<file path="src/rtl/wb_arbiter_rr_pkg.sv">
// Shared Wishbone constants, arbiter state encoding, request payload and slave address map.
package wb_arbiter_rr_pkg;

   localparam int unsigned WB_ADR_W = 32;
   localparam int unsigned WB_DAT_W = 32;
   localparam int unsigned WB_SEL_W = 4;

   localparam logic [WB_ADR_W-1:0] ADR_UART_CTRL = 32'h0000_0003;
   localparam logic [WB_ADR_W-1:0] ADR_BAUD      = 32'h0000_0004;
   localparam logic [WB_ADR_W-1:0] ADR_UART_STAT = 32'h0000_0005;
   localparam logic [WB_ADR_W-1:0] ADR_TX_BUF    = 32'h0000_0007;
   localparam logic [WB_ADR_W-1:0] ADR_CNT_CTRL  = 32'h0000_0008;
   localparam logic [WB_ADR_W-1:0] ADR_RESULT    = 32'h0000_0009;
   localparam logic [WB_ADR_W-1:0] ADR_INTERP    = 32'h0000_000A;

   typedef enum logic [1:0] {
      ST_IDLE  = 2'd0,
      ST_OWNED = 2'd1,
      ST_TOUT  = 2'd2
   } arb_state_t;

   // Per-master request payload that is muxed onto the slave side.
   typedef struct packed {
      logic                we;
      logic                lock;
      logic [WB_SEL_W-1:0] sel;
      logic [WB_ADR_W-1:0] adr;
      logic [WB_DAT_W-1:0] dat;
   } wb_req_t;

   function automatic logic adr_mapped(input logic [WB_ADR_W-1:0] adr);
      return adr inside {ADR_UART_CTRL, ADR_BAUD, ADR_UART_STAT, ADR_TX_BUF,
                         ADR_CNT_CTRL, ADR_RESULT, ADR_INTERP};
   endfunction

endpackage

</file>
<file path="src/rtl/wb_arbiter_rr_if.sv">
// Bundle of master-side and slave-side Wishbone signals around the arbiter.
interface wb_arbiter_rr_if
   import wb_arbiter_rr_pkg::*;
#(
   parameter int unsigned NUM_MASTERS = 2
);
   logic [NUM_MASTERS-1:0]          m_cyc_i;
   logic [NUM_MASTERS-1:0]          m_stb_i;
   logic [NUM_MASTERS-1:0]          m_we_i;
   logic [NUM_MASTERS-1:0]          m_lock_i;
   logic [WB_SEL_W*NUM_MASTERS-1:0] m_sel_i;
   logic [WB_ADR_W*NUM_MASTERS-1:0] m_adr_i;
   logic [WB_DAT_W*NUM_MASTERS-1:0] m_dat_i;
   logic [WB_DAT_W-1:0]             m_dat_o;
   logic [NUM_MASTERS-1:0]          m_ack_o;
   logic [NUM_MASTERS-1:0]          m_err_o;
   logic [NUM_MASTERS-1:0]          m_rty_o;

   logic                s_cyc_o;
   logic                s_stb_o;
   logic                s_we_o;
   logic                s_lock_o;
   logic [WB_SEL_W-1:0] s_sel_o;
   logic [WB_ADR_W-1:0] s_adr_o;
   logic [WB_DAT_W-1:0] s_dat_o;
   logic [WB_DAT_W-1:0] s_dat_i;
   logic                s_ack_i;
   logic                s_err_i;
   logic                s_rty_i;

   logic [NUM_MASTERS-1:0] grant_o;
   logic                   timeout_o;

   // Arbiter view.
   modport slave (
      input  m_cyc_i, m_stb_i, m_we_i, m_lock_i, m_sel_i, m_adr_i, m_dat_i,
      input  s_dat_i, s_ack_i, s_err_i, s_rty_i,
      output m_dat_o, m_ack_o, m_err_o, m_rty_o,
      output s_cyc_o, s_stb_o, s_we_o, s_lock_o, s_sel_o, s_adr_o, s_dat_o,
      output grant_o, timeout_o
   );

   // Environment view: masters plus the shared slave.
   modport master (
      output m_cyc_i, m_stb_i, m_we_i, m_lock_i, m_sel_i, m_adr_i, m_dat_i,
      output s_dat_i, s_ack_i, s_err_i, s_rty_i,
      input  m_dat_o, m_ack_o, m_err_o, m_rty_o,
      input  s_cyc_o, s_stb_o, s_we_o, s_lock_o, s_sel_o, s_adr_o, s_dat_o,
      input  grant_o, timeout_o
   );

endinterface

</file>
<file path="src/rtl/wb_arbiter_rr_pick.sv">
// Round-robin priority selector: first requester after the last owner, wrapping.
module wb_arbiter_rr_pick #(
   parameter int unsigned N     = 2,
   parameter int unsigned IDX_W = 1
) (
   input  logic [N-1:0]     req,
   input  logic [IDX_W-1:0] last,
   output logic [N-1:0]     gnt,
   output logic [IDX_W-1:0] idx,
   output logic             valid
);

   logic [IDX_W-1:0] cand;

   // Scan last+1 .. last+N so the previous owner has the lowest priority.
   always_comb begin
      gnt   = '0;
      idx   = '0;
      valid = 1'b0;
      cand  = '0;
      for (int unsigned i = 1; i <= N; i++) begin
         cand = IDX_W'((32'(last) + i) % N);
         if (!valid && req[cand]) begin
            gnt[cand] = 1'b1;
            idx       = cand;
            valid     = 1'b1;
         end
      end
   end

endmodule

</file>
<file path="src/rtl/wb_arbiter_rr.sv">
// Round-robin Wishbone B4 classic arbiter with per-transfer timeout and lock support.
module wb_arbiter_rr
   import wb_arbiter_rr_pkg::*;
#(
   parameter int unsigned NUM_MASTERS = 2,
   parameter int unsigned TIMEOUT     = 1024,
   parameter int unsigned TO_W        = 16
) (
   input logic            clk_i,
   input logic            rst_i,
   wb_arbiter_rr_if.slave bus
);

   localparam int unsigned     IDX_W   = (NUM_MASTERS > 1) ? $clog2(NUM_MASTERS) : 1;
   localparam logic [TO_W-1:0] TO_LAST = TO_W'(TIMEOUT - 1);

   arb_state_t             state, state_nxt;
   logic [NUM_MASTERS-1:0] grant, grant_nxt;
   logic [IDX_W-1:0]       last, last_nxt;
   logic [TO_W-1:0]        cnt, cnt_nxt;

   logic [NUM_MASTERS-1:0] pick_gnt;
   logic [IDX_W-1:0]       pick_idx;
   logic                   pick_valid;

   wb_req_t                req_a [NUM_MASTERS];
   wb_req_t                s_req;
   logic                   s_cyc, s_stb, tout;
   logic [NUM_MASTERS-1:0] ack, err, rty;

   for (genvar k = 0; k < NUM_MASTERS; k++) begin : g_unpack
      assign req_a[k] = '{we:   bus.m_we_i[k],
                          lock: bus.m_lock_i[k],
                          sel:  bus.m_sel_i[k*WB_SEL_W +: WB_SEL_W],
                          adr:  bus.m_adr_i[k*WB_ADR_W +: WB_ADR_W],
                          dat:  bus.m_dat_i[k*WB_DAT_W +: WB_DAT_W]};
   end

   wb_arbiter_rr_pick #(
      .N     (NUM_MASTERS),
      .IDX_W (IDX_W)
   ) u_pick (
      .req   (bus.m_cyc_i),
      .last  (last),
      .gnt   (pick_gnt),
      .idx   (pick_idx),
      .valid (pick_valid)
   );

   always_ff @(posedge clk_i) begin
      if (rst_i) begin
         state <= ST_IDLE;
         grant <= '0;
         last  <= IDX_W'(NUM_MASTERS - 1);
         cnt   <= '0;
      end else begin
         state <= state_nxt;
         grant <= grant_nxt;
         last  <= last_nxt;
         cnt   <= cnt_nxt;
      end
   end

   // While owned, last always holds the index of the granted master.
   always_comb begin
      state_nxt = state;
      grant_nxt = grant;
      last_nxt  = last;
      cnt_nxt   = cnt;
      s_cyc     = 1'b0;
      s_stb     = 1'b0;
      s_req     = '0;
      ack       = '0;
      err       = '0;
      rty       = '0;
      tout      = 1'b0;
      unique case (state)
         ST_IDLE: begin
            cnt_nxt = '0;
            if (pick_valid) begin
               grant_nxt = pick_gnt;
               last_nxt  = pick_idx;
               state_nxt = ST_OWNED;
            end
         end
         ST_OWNED: begin
            s_cyc = bus.m_cyc_i[last];
            s_stb = bus.m_stb_i[last];
            s_req = req_a[last];
            if (s_stb) begin
               err[last] = bus.s_err_i;
               ack[last] = bus.s_ack_i & ~bus.s_err_i;
               rty[last] = bus.s_rty_i;
            end
            if (!(bus.m_cyc_i[last] || bus.m_lock_i[last])) begin
               state_nxt = ST_IDLE;
               grant_nxt = '0;
               cnt_nxt   = '0;
            end else if (bus.s_ack_i || bus.s_err_i || bus.s_rty_i) begin
               cnt_nxt = '0;
            end else if (s_stb) begin
               if ((TIMEOUT != 0) && (cnt == TO_LAST)) begin
                  state_nxt = ST_TOUT;
                  cnt_nxt   = '0;
               end else begin
                  cnt_nxt = cnt + TO_W'(1);
               end
            end
         end
         ST_TOUT: begin
            // Slave is cut off for one cycle; the owner keeps the grant and sees err.
            s_req     = req_a[last];
            err[last] = 1'b1;
            tout      = 1'b1;
            cnt_nxt   = '0;
            state_nxt = ST_OWNED;
         end
         default: begin
            state_nxt = ST_IDLE;
            grant_nxt = '0;
         end
      endcase
   end

   assign bus.s_cyc_o   = s_cyc;
   assign bus.s_stb_o   = s_stb;
   assign bus.s_we_o    = s_req.we;
   assign bus.s_lock_o  = s_req.lock;
   assign bus.s_sel_o   = s_req.sel;
   assign bus.s_adr_o   = s_req.adr;
   assign bus.s_dat_o   = s_req.dat;
   assign bus.m_dat_o   = bus.s_dat_i;
   assign bus.m_ack_o   = ack;
   assign bus.m_err_o   = err;
   assign bus.m_rty_o   = rty;
   assign bus.grant_o   = grant;
   assign bus.timeout_o = tout;

endmodule

</file>
<file path="src/flat_wrapper.sv">
// flat-port wrapper written by rule: the top's interface ports become plain ports
module wb_arbiter_rr_flat import wb_arbiter_rr_pkg::*;
#(
   parameter int unsigned NUM_MASTERS = 2,
   parameter int unsigned TIMEOUT     = 1024,
   parameter int unsigned TO_W        = 16
)
  (clk_i, rst_i, bus_m_cyc_i, bus_m_stb_i, bus_m_we_i, bus_m_lock_i, bus_m_sel_i, bus_m_adr_i, bus_m_dat_i, bus_s_dat_i, bus_s_ack_i, bus_s_err_i, bus_s_rty_i, bus_m_dat_o, bus_m_ack_o, bus_m_err_o, bus_m_rty_o, bus_s_cyc_o, bus_s_stb_o, bus_s_we_o, bus_s_lock_o, bus_s_sel_o, bus_s_adr_o, bus_s_dat_o, bus_grant_o, bus_timeout_o);
  wb_arbiter_rr_if #(.NUM_MASTERS(NUM_MASTERS)) bus_i ();
  input logic clk_i;
  input logic rst_i;
  input wire logic [$bits(bus_i.m_cyc_i)-1:0] bus_m_cyc_i;
  input wire logic [$bits(bus_i.m_stb_i)-1:0] bus_m_stb_i;
  input wire logic [$bits(bus_i.m_we_i)-1:0] bus_m_we_i;
  input wire logic [$bits(bus_i.m_lock_i)-1:0] bus_m_lock_i;
  input wire logic [$bits(bus_i.m_sel_i)-1:0] bus_m_sel_i;
  input wire logic [$bits(bus_i.m_adr_i)-1:0] bus_m_adr_i;
  input wire logic [$bits(bus_i.m_dat_i)-1:0] bus_m_dat_i;
  input wire logic [$bits(bus_i.s_dat_i)-1:0] bus_s_dat_i;
  input wire logic [$bits(bus_i.s_ack_i)-1:0] bus_s_ack_i;
  input wire logic [$bits(bus_i.s_err_i)-1:0] bus_s_err_i;
  input wire logic [$bits(bus_i.s_rty_i)-1:0] bus_s_rty_i;
  output wire logic [$bits(bus_i.m_dat_o)-1:0] bus_m_dat_o;
  output wire logic [$bits(bus_i.m_ack_o)-1:0] bus_m_ack_o;
  output wire logic [$bits(bus_i.m_err_o)-1:0] bus_m_err_o;
  output wire logic [$bits(bus_i.m_rty_o)-1:0] bus_m_rty_o;
  output wire logic [$bits(bus_i.s_cyc_o)-1:0] bus_s_cyc_o;
  output wire logic [$bits(bus_i.s_stb_o)-1:0] bus_s_stb_o;
  output wire logic [$bits(bus_i.s_we_o)-1:0] bus_s_we_o;
  output wire logic [$bits(bus_i.s_lock_o)-1:0] bus_s_lock_o;
  output wire logic [$bits(bus_i.s_sel_o)-1:0] bus_s_sel_o;
  output wire logic [$bits(bus_i.s_adr_o)-1:0] bus_s_adr_o;
  output wire logic [$bits(bus_i.s_dat_o)-1:0] bus_s_dat_o;
  output wire logic [$bits(bus_i.grant_o)-1:0] bus_grant_o;
  output wire logic [$bits(bus_i.timeout_o)-1:0] bus_timeout_o;
  assign bus_i.m_cyc_i = bus_m_cyc_i;
  assign bus_i.m_stb_i = bus_m_stb_i;
  assign bus_i.m_we_i = bus_m_we_i;
  assign bus_i.m_lock_i = bus_m_lock_i;
  assign bus_i.m_sel_i = bus_m_sel_i;
  assign bus_i.m_adr_i = bus_m_adr_i;
  assign bus_i.m_dat_i = bus_m_dat_i;
  assign bus_i.s_dat_i = bus_s_dat_i;
  assign bus_i.s_ack_i = bus_s_ack_i;
  assign bus_i.s_err_i = bus_s_err_i;
  assign bus_i.s_rty_i = bus_s_rty_i;
  assign bus_m_dat_o = bus_i.m_dat_o;
  assign bus_m_ack_o = bus_i.m_ack_o;
  assign bus_m_err_o = bus_i.m_err_o;
  assign bus_m_rty_o = bus_i.m_rty_o;
  assign bus_s_cyc_o = bus_i.s_cyc_o;
  assign bus_s_stb_o = bus_i.s_stb_o;
  assign bus_s_we_o = bus_i.s_we_o;
  assign bus_s_lock_o = bus_i.s_lock_o;
  assign bus_s_sel_o = bus_i.s_sel_o;
  assign bus_s_adr_o = bus_i.s_adr_o;
  assign bus_s_dat_o = bus_i.s_dat_o;
  assign bus_grant_o = bus_i.grant_o;
  assign bus_timeout_o = bus_i.timeout_o;
  wb_arbiter_rr #(.NUM_MASTERS(NUM_MASTERS), .TIMEOUT(TIMEOUT), .TO_W(TO_W)) u_core (.clk_i(clk_i), .rst_i(rst_i), .bus(bus_i));
endmodule
</file>
<file path="config.mk">
export PLATFORM = asap7
export DESIGN_NAME = wb_arbiter_rr_flat
export DESIGN_NICKNAME = d
export VERILOG_FILES = /design/src/rtl/wb_arbiter_rr_pkg.sv /design/src/rtl/wb_arbiter_rr_if.sv /design/src/rtl/wb_arbiter_rr_pick.sv /design/src/rtl/wb_arbiter_rr.sv /design/src/flat_wrapper.sv
export SDC_FILE = /design/constraint.sdc
export NUM_CORES = 1
export LEC_CHECK = 0
export ABC_AREA = 0
export ABC_CLOCK_PERIOD_IN_PS = 300
export BUFFER_PORTS_ARGS = -buffer_cell BUFx4_ASAP7_75t_R
export CORE_MARGIN = 2
export CORE_UTILIZATION = 40
export CORNER = BC
export CTS_CLUSTER_SIZE = 14
export DETAILED_ROUTE_END_ITERATION = 7
export GPL_ROUTABILITY_DRIVEN = 0
export GPL_TIMING_DRIVEN = 0
export PLACE_DENSITY = 0.82
export SLEW_MARGIN = 5
export SYNTH_ARGS = -nofsm -noshare
export SYNTH_HDL_FRONTEND = slang
export SYNTH_SLANG_ARGS = --single-unit
export TNS_END_PERCENT = 50
</file>
<file path="constraint.sdc">
# times in ps, capacitances in fF
create_clock -name clk_i -period 300 [get_ports clk_i]
set_input_delay 60 -clock clk_i [delete_from_list [all_inputs] [get_ports clk_i]]
set_output_delay 60 -clock clk_i [all_outputs]
set_load 1 [all_outputs]
</file>
### Yosys cells after proc, flatten, opt, wreduce, memory -nomap -nowiden

Index checks and enable logic that the tools add are counted.

| word-level totals | value |
|---|---|
| register bits | 21 |
| output and inout port bits | 113 |
| RAM bits | 0 |
| ROM bits | 0 |
| memories | 0 |
| latch bits | 0 |
| logic and storage cells | 96 |

| cells by class | value |
|---|---|
| shift-type cells | 0 |
| add/subtract/negate cells | 3 |
| reductions and logical operators | 16 |
| equal/unequal tests | 9 |
| divide/modulo/power cells | 0 |
| multiplexer cells | 49 |
| bitwise logic cells | 8 |
| multiply operators | 0 |
| magnitude comparators | 7 |

Operator list:

| kind | count |
|---|---|
| 2-to-1 mux 70 bit | 4 |
| 2-to-1 mux 16 bit | 4 |
| case mux 16 bit (2 select lines) | 1 |
| 2-to-1 mux 2 bit | 14 |
| 2-to-1 mux 1 bit | 20 |
| adder 16 x 1 -> 16 bit (second input constant) | 1 |
| equality test 16 x 10 -> 1 bit (second input constant) | 1 |
| case mux 2 bit (3 select lines) | 2 |
| bitwise AND 2 bit | 3 |
| less-than comparator 1 x 2 -> 1 bit (second input constant) | 3 |
| inequality test 3 bit (second input constant) | 2 |
| logical AND 1 bit | 4 |
| inequality test 4 x 3 -> 1 bit (second input constant) | 1 |
| case mux 2 bit (2 select lines) | 1 |
| AND reduction 2 bit | 2 |
| AND reduction 4 bit | 1 |
| OR reduction 2 bit | 2 |
| demux 1 bit (select 1 bit) | 3 |
| greater-or-equal comparator 1 bit (second input constant) | 3 |
| logical OR 1 bit | 3 |
| inequality test 3 x 2 -> 1 bit (second input constant) | 1 |
| AND reduction 3 bit | 1 |
| adder 1 bit (second input constant) | 2 |
| equality test 2 x 1 -> 1 bit (second input constant) | 1 |
| 11 further kinds | 12 |

### Depth between registers and ports, before layout

| logic depth | value |
|---|---|
| depth after elaboration | 10 |
| mapped depth | 7 |

### Hierarchy

Synthesis repeated with hierarchy kept, for this count alone.

| second synthesis, totals | value |
|---|---|
| cell total of the unflattened synthesis | 445 |
| area total of the unflattened synthesis | 44.163 sq um |

By module, submodules not included:

| module | instances | cells an instance | sequential area each (sq um) | area each (sq um) |
|---|---|---|---|---|
| wb_arbiter_rr | 1 | 440 | 6.124 | 43.696 |
| wb_arbiter_rr_pick | 1 | 5 | 0.000 | 0.467 |

### Worst setup path after synthesis

OpenSTA, ideal clock, no wires.

| timing path | value |
|---|---|
| path kind | reg2out |
| from | register u_core.last |
| to | output port bus_s_adr_o[0] |
| data required time | 240.0 ps |
| path buffers | 2 |
| cell stages (with the launch flop) | 6 |
| slack | 91.5 ps |
| arrival | 148.5 ps |
| path through | DFFHQNx1 INVx1 BUFx2 BUFx2 AO21x1 AND2x2 |

| on the way | value |
|---|---|
| word-level cells in the longest chain between the ends | 5 |

RTL lines:

| item | line | source |
|---|---|---|
| start, declared | wb_arbiter_rr.sv:19 | `logic [IDX_W-1:0] last, last_nxt;` |
| start signal, assigned | wb_arbiter_rr.sv:54 | `last <= IDX_W'(NUM_MASTERS - 1);` |
| start signal, assigned | wb_arbiter_rr.sv:59 | `last <= last_nxt;` |
| NOT 1 -> 2 bit (not written as such) | wb_arbiter_rr.sv:89, wb_arbiter_rr.sv:112 |  |
| 2-to-1 mux 70 bit (not written as such) (3 in series) | wb_arbiter_rr.sv:89, wb_arbiter_rr.sv:112 |  |
| 2-to-1 mux 70 bit | -- |  |
| end, declared | flat_wrapper.sv:32 | `output wire logic [$bits(bus_i.s_adr_o)-1:0] bus_s_adr_o;` |

No other way between the ends. The select of a mux whose other input is x is not followed.

### Final worst setup path

| timing path | value |
|---|---|
| from | register u_core.last |
| to | output port bus_s_adr_o[9] |

The elaborated chain is that of the path after synthesis.

==> flow_summary.yaml <==
die:
  io_pins: 294
  dieArea_um2: 207
  die_h_um: 14.4
  core_um2: 103
  die_w_um: 14.4
  rows: 37
  start_util_pct: 41.9
cts:
  clkLatencyLatePin_ps: 36
  cts_made_buffers: 3
  cts_resized: 0
  hold_buffers: 0
  htree_num_levels: 1
  clock_sinks: 21
  path_clk_slew_ps: 26
  cts_tree: "done"
  cts_setup_buffers: 0
  clockBufferDepth: 2
  root_buffer: "BUFx2"
critical_path:
  critical_path_buf_inv_count: 4
  end_kind: "primary output"
  required_ps: 240
  critPathMostFrequentCell: "BUFx2"
  slowest_stage: "DFFHQNx1"
  ff2ff_setup_slack_ps: 81
  max_stage_delay_ps: 53
  cp_max_fo: 10
  startpoint_type: "flop"
  path_class: "reg2out"
  critical_path.cell_chain: "INVx1 > BUFx2 > BUFx2 > AO21x1 > AND2x2 > BUFx4"
  critPathTopFamily: "buffers and inverters"
  worstReg2RegEnd: "u_core.cnt[1]"
  cp.arrival_ps: 228
  rr_worst_depth: 6
  worst_r2r_startpoint: "u_core.last"
routing:
  drt_pass1_iterations: 2
  drtIter0Drc: 105
  vias: 4995
  wl_m3_um: 838
  drt-vias-per-instance: 6.39
  final_antenna_net_count: 0
  drt-m2-wl_um: 626
  wirelength_mm: 2.15
  wl_per_cell_um: 2.74
  post-route-drc-count: 0
  m4WireLength_um: 450
final_layout:
  fill_cells: 594
  diodes: 0
  post-route-util_pct: 70.0
  drive_gt1_share_pct: 72.7
  synthToLayoutAreaGrowth_pct: 67.2
  nNetsFinal: 890
timing:
  finalMaxSlewViolations: 0
  rsz0062_at_grt: "no"
  setup_viol: 0
  max_clock_freq_mhz: 3470
  fin_crit_ps: 288
  relSlewSlack_pct: 86.5
  worst_slew_pin_slew_ps: 43.3
  fin_skew_ps: 3.08
  finalHoldViolations: 0
  final.setup.tns_ps: 0
  timing.final.crit_share_pct: 95.9
yosys:
  ys_ff_latch: 21
  syn_area_per_cell_um2: 0.0972
  yosysSeqAreaShare_pct: 14.2
  synthesis.area_um2: 43.2
  ys_warn_count: 1
  synth_area_leaders: "AND2x2 31%, AO21x1 15%, DFFHQNx1 14%"
  synth_top_area_share_pct: 31.4
  syn_inst: 444
  ys_types: 31
  synth_fp_nets: 625
  yosysTopAreaCell: "AND2x2"
  ys.flop_type: "DFFHQNx1"
  synthArstFlopShare_pct: 0
min_path:
  min_path_cells: 2
  hp-class: "in2reg"
  hold-path-endpoint: "u_core.bus.grant_o[0]"
  min_from: "rst_i"
placed_design:
  place_hpwl_mm: 1.94
  port_buffers: 260
power_and_ir_drop:
  ir_drop_v: 0.00220
  power.share.switching_pct: 29.8
  power_frac_seq_pct: 22.2
  p_leak_nw: 52.8
  combinationalPowerShare_pct: 67.3
  clockPowerShare_pct: 10.6
  intPower_uw: 344
  switching_power_uw: 146
  power.density_nw_per_um2: 6790
grt:
  grt_max_degree: 12
  grt_pass1_wl_mm: 3.07
  grtUsageTotal_pct: 12.0
  grt.overflow.total: 0
  grt_pass1_vias: 4731
run_status:
  status: "finished, final reports clean"
job:
  cap_violations: 0
registers in the layout (all words and copies together), names as in the netlist:
register,count
u_core.state,2
u_core.last,1
u_core.bus.grant_o,2
u_core.cnt,16
worst max-delay path by stage:
stage,startpoint,end,slack (ps),depth (start not counted)
after floorplan,u_core.last,bus_s_adr_o[0],92,5
after global placement,u_core.last,bus_s_dat_o[30],57,6
after detailed placement,u_core.last,bus_s_adr_o[9],56,6
after CTS,u_core.last,bus_s_adr_o[9],13,6
after global routing,u_core.last,bus_s_adr_o[8],2,6
final,u_core.last,bus_s_adr_o[9],12,6
metal layers:
metal  part of all wire (%)  global-route usage (%)
M3                       39                    20.9
M5                       11                    6.49
M4                       21                    11.0
M2                       29                    21.5
M6                        0                       0
M7                        0                       0
cells in the final DEF (no fill, tap or decap), drive strengths merged, types with 2 or more instances in the layout:
cell type and instances:
OR5 2, OR3 11, AND5 3, OR2 10
AOI211 3, AO22 5, AND3 12, NOR2 11
AND2 155, AO32 15, OR4 3, INV 26
OAI21 2, OA21 10, NOR3 2, BUF 328
AND4 4, OA211 2, DFFHQN 21, AO21 78
NAND2 3
power by group through the flow:
stage / clock network [mW] / logic [mW] / registers [mW]
after floorplan: 0 / 0.170 / 0.113
after global placement: 0 / 0.329 / 0.113
after detailed placement: 0 / 0.332 / 0.113
after CTS: 0.0522 / 0.332 / 0.109
after global routing: 0.0557 / 0.344 / 0.109
final: 0.0518 / 0.330 / 0.109
cell usage after synthesis, types with 2 or more instances:
cell type and instances:
AND2x2 155, AND3x1 12, AND4x1 4, AND5x1 3
AO21x1 76, AO21x2 2, AO22x2 4, AO32x1 15
AOI211x1 3, BUFx2 60, BUFx4f 2, BUFx6f 2
DFFHQNx1 21, INVx1 26, NAND2x1 3, NOR2x1 11
NOR3x1 2, OA211x2 2, OA21x2 10, OAI21x1 2
OR2x2 9, OR3x1 8, OR3x2 2, OR4x1 2
OR5x1 2
cells by family after synthesis:
group,after synthesis,share of synthesized area (%)
simple gates,216,45.0
flops,21,14.2
compound gates,117,26.9
buf+inv,90,14.0
cell type report:
type,count,area [um2],share of cell area (%)
multi-input combinational,333,31.0,43.0
buffer,64,4.90,6.79
clock buffer,4,0.292,0.404
timing repair buffer,260,26.5,36.8
tap,74,2.16,2.99
sequential,21,6.12,8.49
inverter,26,1.14,1.58
per-stage QoR:
step	cells	hold slack, ps	area (um2)	setup WS, ps	total power [mW]
final	782	35.4	72.1	12.2	0.490
after global routing	782	34.3	72.1	2.49	0.508
after CTS	782	34.7	72.1	13.2	0.493
after detailed placement	778	47.5	71.9	55.6	0.445
after global placement	778	46.2	71.9	57.4	0.442
after floorplan	444	45.0	43.2	91.5	0.283
(Power assumes the default switching activity.)
